<file path="src/rtl/core_padport.sv">
// Joypad port responder for $4016/$4017: synchronises and debounces the raw
// buttons, applies optional A/B turbo, and serialises one bit per CPU read.
module core_padport #(
  parameter int unsigned DEB_CYCLES = 16'd50000,
  parameter int          DEB_W      = 16,
  parameter int unsigned TURBO_DIV  = 2
) (
  input  logic       I_clock,
  input  logic       I_reset,
  input  logic       I_strobe,
  input  logic [1:0] I_rden,
  output logic [1:0] O_data,
  input  logic [7:0] I_buttons0,
  input  logic [7:0] I_buttons1,
  input  logic [1:0] I_turbo_en0,
  input  logic [1:0] I_turbo_en1
);

  localparam int                 TURBO_W   = (TURBO_DIV > 1) ? $clog2(TURBO_DIV) : 1;
  localparam logic [DEB_W-1:0]   DEB_MAX   = DEB_W'(DEB_CYCLES - 1);
  localparam logic [TURBO_W-1:0] TURBO_MAX = TURBO_W'(TURBO_DIV - 1);

  logic [1:0][7:0]         buttons;
  logic [1:0][1:0]         turbo_en;
  logic [1:0][7:0]         sync1;
  logic [1:0][7:0]         sync2;
  logic [1:0][7:0]         stable;
  logic [1:0][7:0]         effective;
  logic [1:0][7:0]         shift;
  logic [1:0][DEB_W-1:0]   deb_cnt;
  logic [1:0][TURBO_W-1:0] turbo_cnt;
  logic [1:0]              phase;
  logic [1:0]              last_rden;
  logic                    last_strobe;
  logic                    strobe_fall;
  logic [1:0]              rden_fall;

  assign buttons     = {I_buttons1, I_buttons0};
  assign turbo_en    = {I_turbo_en1, I_turbo_en0};
  assign strobe_fall = last_strobe & ~I_strobe;
  assign rden_fall   = last_rden & ~I_rden;
  assign O_data      = {shift[1][0], shift[0][0]};

  // Turbo masks A/B with the phase; phase is only ever consulted while latching.
  always_comb begin
    effective = stable;
    for (int p = 0; p < 2; p++) begin
      effective[p][0] = stable[p][0] & (~turbo_en[p][0] | phase[p]);
      effective[p][1] = stable[p][1] & (~turbo_en[p][1] | phase[p]);
    end
  end

  always_ff @(posedge I_clock) begin
    if (I_reset) begin
      sync1       <= '0;
      sync2       <= '0;
      stable      <= '0;
      shift       <= '0;
      deb_cnt     <= '0;
      turbo_cnt   <= '0;
      phase       <= 2'b11;
      last_rden   <= '0;
      last_strobe <= 1'b0;
    end else begin
      last_strobe <= I_strobe;
      last_rden   <= I_rden;
      for (int p = 0; p < 2; p++) begin
        sync1[p] <= buttons[p];
        sync2[p] <= sync1[p];

        // The counter restarts one clock before sync2 changes, so a saturated
        // counter can never let a fresh glitch straight into stable.
        if (sync1[p] != sync2[p])
          deb_cnt[p] <= '0;
        else if (deb_cnt[p] != DEB_MAX)
          deb_cnt[p] <= deb_cnt[p] + DEB_W'(1);
        if (deb_cnt[p] == DEB_MAX)
          stable[p] <= sync2[p];

        if (strobe_fall) begin
          if (turbo_cnt[p] == TURBO_MAX) begin
            turbo_cnt[p] <= '0;
            phase[p]     <= ~phase[p];
          end else begin
            turbo_cnt[p] <= turbo_cnt[p] + TURBO_W'(1);
          end
        end

        // Ones shift in from the top so reads past the eighth return 1.
        if (I_strobe)
          shift[p] <= effective[p];
        else if (rden_fall[p])
          shift[p] <= {1'b1, shift[p][7:1]};
      end
    end
  end

endmodule

</file>
<file path="config.mk">
export PLATFORM = ihp-sg13g2
export DESIGN_NAME = core_padport
export DESIGN_NICKNAME = d
export VERILOG_FILES = /design/src/rtl/core_padport.sv
export SDC_FILE = /design/constraint.sdc
export NUM_CORES = 1
export LEC_CHECK = 0
export BUFFER_PORTS_ARGS = -buffer_cell sg13g2_buf_1
export CORE_MARGIN = 35
export CORE_UTILIZATION = 60
export CTS_CLUSTER_DIAMETER = 30
export DETAILED_ROUTE_END_ITERATION = 8
export PLACE_DENSITY = 0.82
export SLEW_MARGIN = 20
export SYNTH_ARGS = -nofsm -noshare
export SYNTH_HDL_FRONTEND = slang
export SYNTH_SLANG_ARGS = --single-unit
</file>
<file path="constraint.sdc">
create_clock -name I_clock -period 2.98 [get_ports I_clock]
set_input_delay 0.447 -clock I_clock [delete_from_list [all_inputs] [get_ports I_clock]]
set_output_delay 0.447 -clock I_clock [all_outputs]
set_load 0.1 [all_outputs]
</file>
==> results of run 1 <==
-- metal layers --
layer / track usage / vias to the layer above / share of wire
Metal2: 0.1046 / 1264 / 0.54
Metal3: 0.07473 / 33 / 0.44
Metal1: - / 1744 / -
Metal4: 0 / 0 / 0.012
Metal5: 0 / - / 0
-- layout make-up --
class | instances | area share
multi-input combinational | 308 | 0.3135
timing repair buffer | 54 | 0.04034
sequential | 103 | 0.5193
clock buffer | 17 | 0.04034
inverter | 8 | 0.004482
clock inverter | 9 | 0.005042
tie | 103 | 0.07694
-- worst register-to-register path, delay by kind of cell, from the launching register on --
family | cells | stage delay (ps)
multiplexers | 1 | 170
buffers and inverters | 1 | 250
AND/OR/NAND/NOR | 4 | 760
flip-flops | 1 | 240
-- flip-flops by register name, indices dropped and copies added, names as in the netlist --
signal / flops
deb_cnt: 32
sync1: 16
sync2: 16
shift: 14
effective: 12
stable: 4
O_data: 2
last_rden: 2
phase: 2
turbo_cnt: 2
last_strobe: 1
-- path summary, 6_finish.rpt --
kind,start,end,slack [ps],cells past startpoint
worst min-delay path,I_buttons0[5],sync1[5],250,2
worst max-delay path,deb_cnt[0],effective[7],1420,6
worst max register to register,deb_cnt[0],effective[7],1420,6
worst min register to register,sync1[8],sync2[8],280,1
-- cells by family after synthesis --
kind of cell | count (synthesis) | share of synthesized area
buffers and inverters | 32 | 0.03481
AOI/OAI and AO/OA | 52 | 0.05708
other | 1 | 0.0008649
DFF | 103 | 0.6013
and+or+nand+nor | 204 | 0.2125
xor gates and xnor gates | 44 | 0.07611
muxes | 8 | 0.01730
-- power by group --
part	internal (mW)	total, mW	switching (mW)
Clock	0.414	0.734	0.320
Sequential	1.89	1.90	0.0101
Combinational	0.0322	0.0790	0.0467
Total	2.34	2.71	0.377
-- cell usage after synthesis, drive strengths merged, types with 2 or more instances --
cell    count  area share
nor4        3      0.0052
or2         3      0.0032
inv         8      0.0052
and3        2      0.0030
dfrbpq    103        0.60
mux2        8       0.017
nand4      10       0.013
xor2       20       0.035
a21o        2      0.0030
a21oi      48       0.052
nor2b      54       0.058
nand2b     14       0.015
buf        24       0.030
nand3      14       0.015
nor2       60       0.053
xnor2      24       0.042
and4        5      0.0089
and2        4      0.0043
nand2      29       0.025
o21ai       2      0.0022
nor3        4      0.0052
-- stage by stage --
step	hold WS [ps]	utilization	power, mW
final	252.7	0.7256	2.715
after global routing	223.6	0.7256	2.783
after CTS	235.6	0.7256	2.731
after detailed placement	270.7	0.6927	1.998
after global placement	269.5	0.6927	1.995
after floorplan	265.1	-	1.977
==> flow_metrics.py, run 1 <==
metrics = {
    "timing": {
        "worstMarginPinSlew_ps": 448.6,
        "slew_viol_final": 0,
        "timing.fmax_mhz": 642.4,
        "post-route-min-period_ps": 1557,
        "finalClockSkew_ps": 2.512,
        "drv_fanout": 1,
        "setup_viol": 0,
        "setup_slack_ps": 1423,
        "hold_viol": 0,
        "max_slew_margin": 0.8211,
        "period_share": 0.5224,
        "rsz0062_at_grt": "no",
        "fin_tns_setup_ps": 0,
    },
    "clock_network": {
        "cts_resized": 0,
        "cts_buffer_depth": 2,
        "numCtsBuffers": 17,
        "cts_tree": "done",
        "cts_num_sinks": 103,
        "cts_setup_buffers": 0,
        "cts_max_level": 4,
        "postCtsHoldBufs": 0,
        "clk_pin_slew_worst_paths_ps": 40,
        "root_buffer": "buf_4",
        "clkLatencyLatePin_ps": 340,
    },
    "grt": {
        "antenna_found_initial": 0,
        "gr-usage-all-layers": 0.04410,
        "grt-ovfl-total": 0,
        "grt_pass1_wl_um": 18650,
        "grt_max_degree": 17,
        "grt_pass1_vias": 3149,
    },
    "worst_setup_path": {
        "path_cells": "nand3_1, nor2_2, nand4_1, buf_1, mux2_1, nor2b_1",
        "start_kind": "register",
        "required_ps": 3190,
        "cp_max_fo": 7,
        "cp.buffers_inverters": 1,
        "endpoint_kind": "register",
        "max_stage_delay_ps": 400,
        "cp.arrival_ps": 1760,
        "crit_slowest_cell": "nand4_1",
        "crit_type": "register to register",
        "critPathTopFamily": "simple AND/OR/NAND/NOR gates",
    },
    "route": {
        "wl_metal3_um": 5068,
        "vias": 3041,
        "wl_metal4_um": 137,
        "wirelength_um": 11410,
        "dr.pass1.iters": 4,
        "drt-metal2-wl_um": 6205,
        "ant_nets": 0,
        "first_iter_violations": 102,
        "remaining_drc_errors": 0,
        "wire_per_inst_um": 18.96,
        "viasPerCell": 5.051,
    },
    "flow_run": {
        "maxCapViolations": 0,
    },
    "power_and_ir_drop": {
        "vdd_drop_max_v": 0.003667,
        "power_density_mw_per_mm2": 279.4,
        "p_leak_nw": 272.5,
    },
    "floorplanning": {
        "start_util": 0.6267,
        "tap_cells": 0,
        "core_region_area_sq_mm": 0.01339,
        "placementRows": 30,
        "design.die.area_sq_mm": 0.03544,
        "die_h_um": 188.3,
        "die_x_um": 188.3,
        "top_level_ports": 27,
    },
    "synth": {
        "synth_cells": 444,
        "synth.avg_cell_area_sq_um": 18.90,
        "ys_seq_area_frac": 0.6013,
        "ys_ff_latch": 103,
        "yosysUniqueCellTypes": 32,
        "synth_flop_cell": "dfrbpq_1",
        "synth_area_sq_mm": 0.008392,
        "synth_warnings": 1,
    },
    "hold_path": {
        "min_path_type": "primary input to register",
    },
    "finish": {
        "area.growth.synth_to_final_pct": 15.78,
        "nFillCells": 606,
        "drive_above_1_share": 0.03654,
        "fin_cells": 602,
        "fin_nets": 620,
        "final_cell_mix": "dfrbpq_1, tiehi, nor2_1",
        "design_area_sq_mm": 0.009716,
        "seqCellArea_sq_mm": 0.005046,
        "insertedDiodeCount": 0,
        "multi_input_area_sq_mm": 0.003046,
    },
    "placed_design": {
        "pre_cts_slack_ps": 1397,
        "dp.cells": 576,
        "gp_congestion": 0.4946,
        "dp_hpwl_um": 8976,
        "portBuffers": 26,
        "placedInstanceArea_sq_mm": 0.009275,
    },
    "run_status": {
        "status": "complete, but fails checks",
        "violations": "fanout limit",
    },
}
No activity file was read; power rests on OpenSTA's default activity.
==> inputs of run 2 (changes only) <==
--- a/config.mk
+++ b/config.mk
@@ -7,10 +7,10 @@
 export LEC_CHECK = 0
 export BUFFER_PORTS_ARGS = -buffer_cell sg13g2_buf_1
 export CORE_MARGIN = 35
-export CORE_UTILIZATION = 60
+export CORE_UTILIZATION = 59
 export CTS_CLUSTER_DIAMETER = 30
 export DETAILED_ROUTE_END_ITERATION = 8
-export PLACE_DENSITY = 0.82
+export PLACE_DENSITY = 0.81
 export SLEW_MARGIN = 20
 export SYNTH_ARGS = -nofsm -noshare
 export SYNTH_HDL_FRONTEND = slang
==> constraint.sdc (replaced) <==
create_clock -name I_clock -period 1.5 [get_ports I_clock]
set_input_delay 0.225 -clock I_clock [delete_from_list [all_inputs] [get_ports I_clock]]
set_output_delay 0.225 -clock I_clock [all_outputs]
set_load 0.1 [all_outputs]
==> run 2 against run 1 <==
Against the previous run: the flow still finishes with violations (fanout limit); critical endpoint is now deb_cnt[27]; first-iteration DRC count is 29% higher; worst setup slack worse by 1200 ps; sequential cell count stayed put; die area is 1.1% higher; register-to-register slack worse by 1200 ps; largest power group unchanged.
==> flow_metrics.py, run 2 (synthesized netlist as in run 1, its figures left out) <==
metrics = {
    "run_status": {
        "status": "complete, but fails checks",
        "violations": "fanout limit",
    },
    "placed_design": {
        "gp_congestion": 0.4939,
        "dp_hpwl_um": 9102,
        "placedInstanceArea_sq_mm": 0.009310,
        "portBuffers": 26,
        "pre_cts_slack_ps": 98.26,
        "dp.cells": 577,
    },
    "worst_setup_path": {
        "reg2reg_to": "deb_cnt[27]",
        "path_cells": "and4_2, and4_1, buf_1, nand4_1, xor2_1, nor2_1",
        "required_ps": 1720,
        "endpoint_kind": "register",
        "cp.buffers_inverters": 1,
        "cp.arrival_ps": 1520,
        "start_kind": "register",
        "r2r-start": "deb_cnt[16]",
        "startpoint": "deb_cnt[16]",
        "max_stage_delay_ps": 230,
        "crit_type": "register to register",
        "critPathTopFamily": "simple AND/OR/NAND/NOR gates",
        "crit_slowest_cell": "dfrbpq_1",
        "r2r_cells": 6,
        "crit_path_end": "deb_cnt[27]",
        "cp_max_fo": 6,
        "r2r_setup_slack_ps": 200,
        "crit_cells": 6,
    },
    "timing": {
        "slew_viol_final": 0,
        "max_slew_margin": 0.8243,
        "holdWs_ps": 30.82,
        "worstMarginPinSlew_ps": 440.6,
        "setup_viol": 0,
        "rsz0062_at_grt": "no",
        "period_share": 0.8698,
        "drv_fanout": 1,
        "fin_tns_setup_ps": 0,
        "post-route-min-period_ps": 1305,
        "setup_slack_ps": 195.3,
        "timing.fmax_mhz": 766.5,
        "finalClockSkew_ps": 4.573,
        "hold_viol": 0,
    },
    "route": {
        "viasPerCell": 5.058,
        "vias": 3075,
        "remaining_drc_errors": 0,
        "dr.pass1.iters": 4,
        "ant_nets": 0,
        "wirelength_um": 11720,
        "first_iter_violations": 132,
        "wire_per_inst_um": 19.28,
    },
    "clock_network": {
        "clkLatencyLatePin_ps": 340,
        "root_buffer": "buf_4",
        "cts_tree": "done",
        "numCtsBuffers": 17,
        "cts_resized": 0,
        "cts_max_level": 4,
        "clk_pin_slew_worst_paths_ps": 40,
        "cts_num_sinks": 103,
        "cts_buffer_depth": 2,
    },
    "finish": {
        "drive_above_1_share": 0.04441,
        "nFillCells": 613,
        "post-route-util": 0.7269,
        "fin_cells": 608,
        "largest_reg_flops": 32,
        "area.growth.synth_to_final_pct": 16.93,
        "design_area_sq_mm": 0.009812,
        "largest-register": "deb_cnt",
        "insertedDiodeCount": 0,
        "final_cell_mix": "dfrbpq_1, tiehi, nor2_1",
        "top_regs": "deb_cnt (32), sync1 (16), sync2 (16)",
        "fin_nets": 626,
    },
    "grt": {
        "gr-usage-all-layers": 0.04454,
        "grt_pass1_wl_um": 18880,
        "grt_pass1_vias": 3134,
        "grt-ovfl-total": 0,
        "grt_max_degree": 17,
        "antenna_found_initial": 0,
    },
    "floorplanning": {
        "placementRows": 30,
        "design.die.area_sq_mm": 0.03582,
        "top_level_ports": 27,
        "die_h_um": 189.3,
        "start_util": 0.6216,
        "die_x_um": 189.3,
        "tap_cells": 0,
        "core_region_area_sq_mm": 0.01350,
    },
    "power_and_ir_drop": {
        "vdd_drop_max_v": 0.005503,
        "p_leak_nw": 274.7,
        "power.total_mw": 5.413,
        "power_density_mw_per_mm2": 551.6,
    },
    "flow_run": {
        "maxCapViolations": 0,
    },
    "hold_path": {
        "min_path_type": "primary input to register",
    },
}
-- run 2: worst min path at each step --
stage                  start       end  slack, ps  cells after the start
2_1_floorplan       sync1[4]  sync2[4]        270                      1
3_3_place_gp        sync1[3]  sync2[3]        270                      1
3_5_place_dp        sync1[3]  sync2[3]        270                      1
4_1_cts        I_buttons0[1]  sync1[1]         10                      2
5_1_grt        I_buttons0[4]  sync1[4]        0.3                      2
6_report       I_buttons0[7]  sync1[7]         30                      2
-- run 2: metal layers --
layer   wire [um]  vias to the layer above  GRT usage  part of all wire
Metal4        175                        6          0             0.015
Metal2       6729                     1264     0.1161              0.57
Metal3       4793                       49    0.06700              0.41
Metal1          -                     1756          -                 -
Metal5         22                        -          0            0.0019
-- run 2: cell type report --
| class | instances | area, sq um | share of cell area |
|---|---|---|---|
| Clock buffer | 17 | 391.9 | 0.03994 |
| Sequential cell | 103 | 5046 | 0.5142 |
| Tie cell | 103 | 747.5 | 0.07618 |
| Clock inverter | 9 | 48.99 | 0.004993 |
| Multi-Input combinational cell | 308 | 3046 | 0.3105 |
| Inverter | 8 | 43.55 | 0.004438 |
| Timing Repair Buffer | 60 | 488.1 | 0.04974 |
-- run 2: worst reg2reg max path: cells and delay by family (launching register included) --
| kind | cells | stage delay (ps) |
|---|---|---|
| xor+xnor | 1 | 130 |
| flops | 1 | 230 |
| simple gates | 4 | 660 |
| buf+inv | 1 | 160 |
-- run 2: power breakdown --
| group | internal [mW] | switching [mW] |
|---|---|---|
| Clock | 0.823 | 0.651 |
| Sequential | 3.76 | 0.0203 |
| Combinational | 0.0683 | 0.0928 |
-- run 2: what timing repair did --
action	in CTS	in global routing
endpoints found under the setup margin	0	8
hold endpoints to repair	0	2
hold buffers	0	2
setup buffers	0	3
==> inputs of run 3 (changes only) <==
--- a/config.mk
+++ b/config.mk
@@ -11,6 +11,7 @@
 export CTS_CLUSTER_DIAMETER = 30
 export DETAILED_ROUTE_END_ITERATION = 8
 export PLACE_DENSITY = 0.81
+export REMOVE_ABC_BUFFERS = 1
 export SLEW_MARGIN = 20
 export SYNTH_ARGS = -nofsm -noshare
 export SYNTH_HDL_FRONTEND = slang
==> run 3 against run 2 <==
Against the previous run: the flow still finishes with violations (fanout limit); critical path depth unchanged; sequential share of layout area is 0.24 points lower; combinational power increased by 4%; via count up 1.1%; worst setup slack got worse by 4.4 ps; clock power is essentially flat; worst hold slack improved by 1.1 ps; utilization is 0.34 points higher; maximum frequency decreased by 0.34%; critical path type unchanged; largest power group unchanged.
==> flow_metrics.py, run 3 (synthesized netlist as in run 1, its figures left out) <==
metrics = {
    "run_status": {
        "status": "complete, but fails checks",
        "violations": "fanout limit",
    },
    "worst_setup_path": {
        "r2r-start": "deb_cnt[16]",
        "r2r_setup_slack_ps": 190,
        "endpoint_kind": "register",
        "cp.arrival_ps": 1520,
        "crit_type": "register to register",
        "reg2reg_to": "deb_cnt[28]",
        "r2r_cells": 6,
        "start_kind": "register",
        "cp_max_fo": 6,
        "startpoint": "deb_cnt[16]",
        "required_ps": 1710,
    },
    "clock_network": {
        "clkLatencyLatePin_ps": 340,
        "cts_max_level": 4,
        "cts_buffer_depth": 2,
        "cts_tree": "done",
        "root_buffer": "buf_4",
        "clk_pin_slew_worst_paths_ps": 40,
        "cts_num_sinks": 103,
        "numCtsBuffers": 17,
    },
    "finish": {
        "nFillCells": 611,
        "largest-register": "deb_cnt",
        "largest_reg_flops": 32,
        "drive_above_1_share": 0.03922,
        "design_area_sq_mm": 0.009858,
        "insertedDiodeCount": 0,
        "area.growth.synth_to_final_pct": 17.47,
        "post-route-util": 0.7302,
        "fin_nets": 630,
        "top_regs": "deb_cnt (32), sync1 (16), sync2 (16)",
        "final_cell_mix": "dfrbpq_1, tiehi, nor2_1",
    },
    "timing": {
        "post-route-min-period_ps": 1309,
        "setup_slack_ps": 191.0,
        "worstMarginPinSlew_ps": 432.4,
        "fin_tns_setup_ps": 0,
        "max_slew_margin": 0.8276,
        "timing.fmax_mhz": 763.9,
        "slew_viol_final": 0,
        "period_share": 0.8727,
        "drv_fanout": 1,
        "hold_viol": 0,
        "setup_viol": 0,
        "rsz0062_at_grt": "no",
        "finalClockSkew_ps": 4.395,
    },
    "route": {
        "drt-metal2-wl_um": 6875,
        "viasPerCell": 5.078,
        "ant_nets": 0,
        "wl_metal4_um": 115,
        "wirelength_um": 11910,
        "vias": 3108,
        "first_iter_violations": 100,
        "dr.pass1.iters": 4,
        "remaining_drc_errors": 0,
        "wire_per_inst_um": 19.46,
        "wl_metal3_um": 4920,
    },
    "grt": {
        "grt_pass1_vias": 3281,
        "grt_max_degree": 17,
        "antenna_found_initial": 0,
        "grt-ovfl-total": 0,
        "grt_pass1_wl_um": 19660,
        "gr-usage-all-layers": 0.04569,
    },
    "hold_path": {
        "hold_path_depth": 2,
        "min_path_type": "primary input to register",
        "min_to": "sync1[14]",
        "min_from": "I_buttons1[6]",
    },
    "flow_run": {
        "maxCapViolations": 0,
    },
    "floorplanning": {
        "design.die.area_sq_mm": 0.03582,
        "die_x_um": 189.3,
        "die_h_um": 189.3,
        "placementRows": 30,
        "tap_cells": 0,
        "top_level_ports": 27,
        "core_region_area_sq_mm": 0.01350,
        "start_util": 0.6216,
    },
    "placed_design": {
        "dp_hpwl_um": 9033,
        "placedInstanceArea_sq_mm": 0.009313,
        "portBuffers": 26,
        "gp_congestion": 0.4881,
        "pre_cts_slack_ps": 83.68,
    },
    "power_and_ir_drop": {
        "power_density_mw_per_mm2": 549.0,
        "p_leak_nw": 272.6,
        "vdd_drop_max_v": 0.01063,
    },
}
## run 3: cell count changes in the layout (fill, tap and decap cells not counted)
cell | previous run | this run
buf_2 | 2 | 0
dlygate4sd3_1 | 2 | 5
buf_4 | 3 | 2
buf_1 | 53 | 57
## run 3: worst max-delay path by stage
stage / to / slack [ps] / depth (start not counted)
after global placement: stable[0] / 210 / 6
final: deb_cnt[28] / 190 / 6
after floorplan: deb_cnt[2] / 100 / 5
after CTS: stable[0] / 70 / 6
after global routing: effective[14] / 100 / 6
after detailed placement: stable[0] / 80 / 6
## run 3: layout make-up
class	count	area, sq um	area share
Tie cell	103	747.5	0.07583
Clock inverter	9	48.99	0.004970
Timing Repair Buffer	64	533.4	0.05411
Clock buffer	17	391.9	0.03976
Inverter	8	43.55	0.004417
Sequential cell	103	5046	0.5119
Multi-Input combinational cell	308	3046	0.3090
## run 3: worst max-delay path: stages, from the launching register on
cell and delay, ps:
dfrbpq_1 230, and4_2 200, and4_1 220, buf_1 150
nand4_1 170, xor2_1 140, nor2_1 70
## run 3: through the flow
step / power, mW / instances / hold slack (ps)
2_1_floorplan: 3.904 / 522 / 261.7
3_3_place_gp: 3.965 / 579 / 270.6
3_5_place_dp: 3.972 / 579 / 270.9
4_1_cts: 5.439 / 605 / 9.731
5_1_grt: 5.559 / 612 / 4.087
6_report: 5.412 / 612 / 31.89
## run 3: routing by layer
layer   up-vias  global-route usage  share of wire
Metal5        -                   0              0
Metal1     1765                   -              -
Metal4        0                   0         0.0097
Metal3       24             0.07207           0.41
Metal2     1319              0.1149           0.58
## run 3: what timing repair did
item,4_1_cts,5_1_grt
gates resized for setup,0,0
setup buffers,0,2
hold endpoints to repair,0,5
endpoints found under the setup margin,0,8
hold buffers,0,5
## run 3: power breakdown
group / switching [mW] / internal [mW]
clock network: 0.645 / 0.823
registers: 0.0199 / 3.76
logic: 0.0949 / 0.0719
total: 0.760 / 4.65
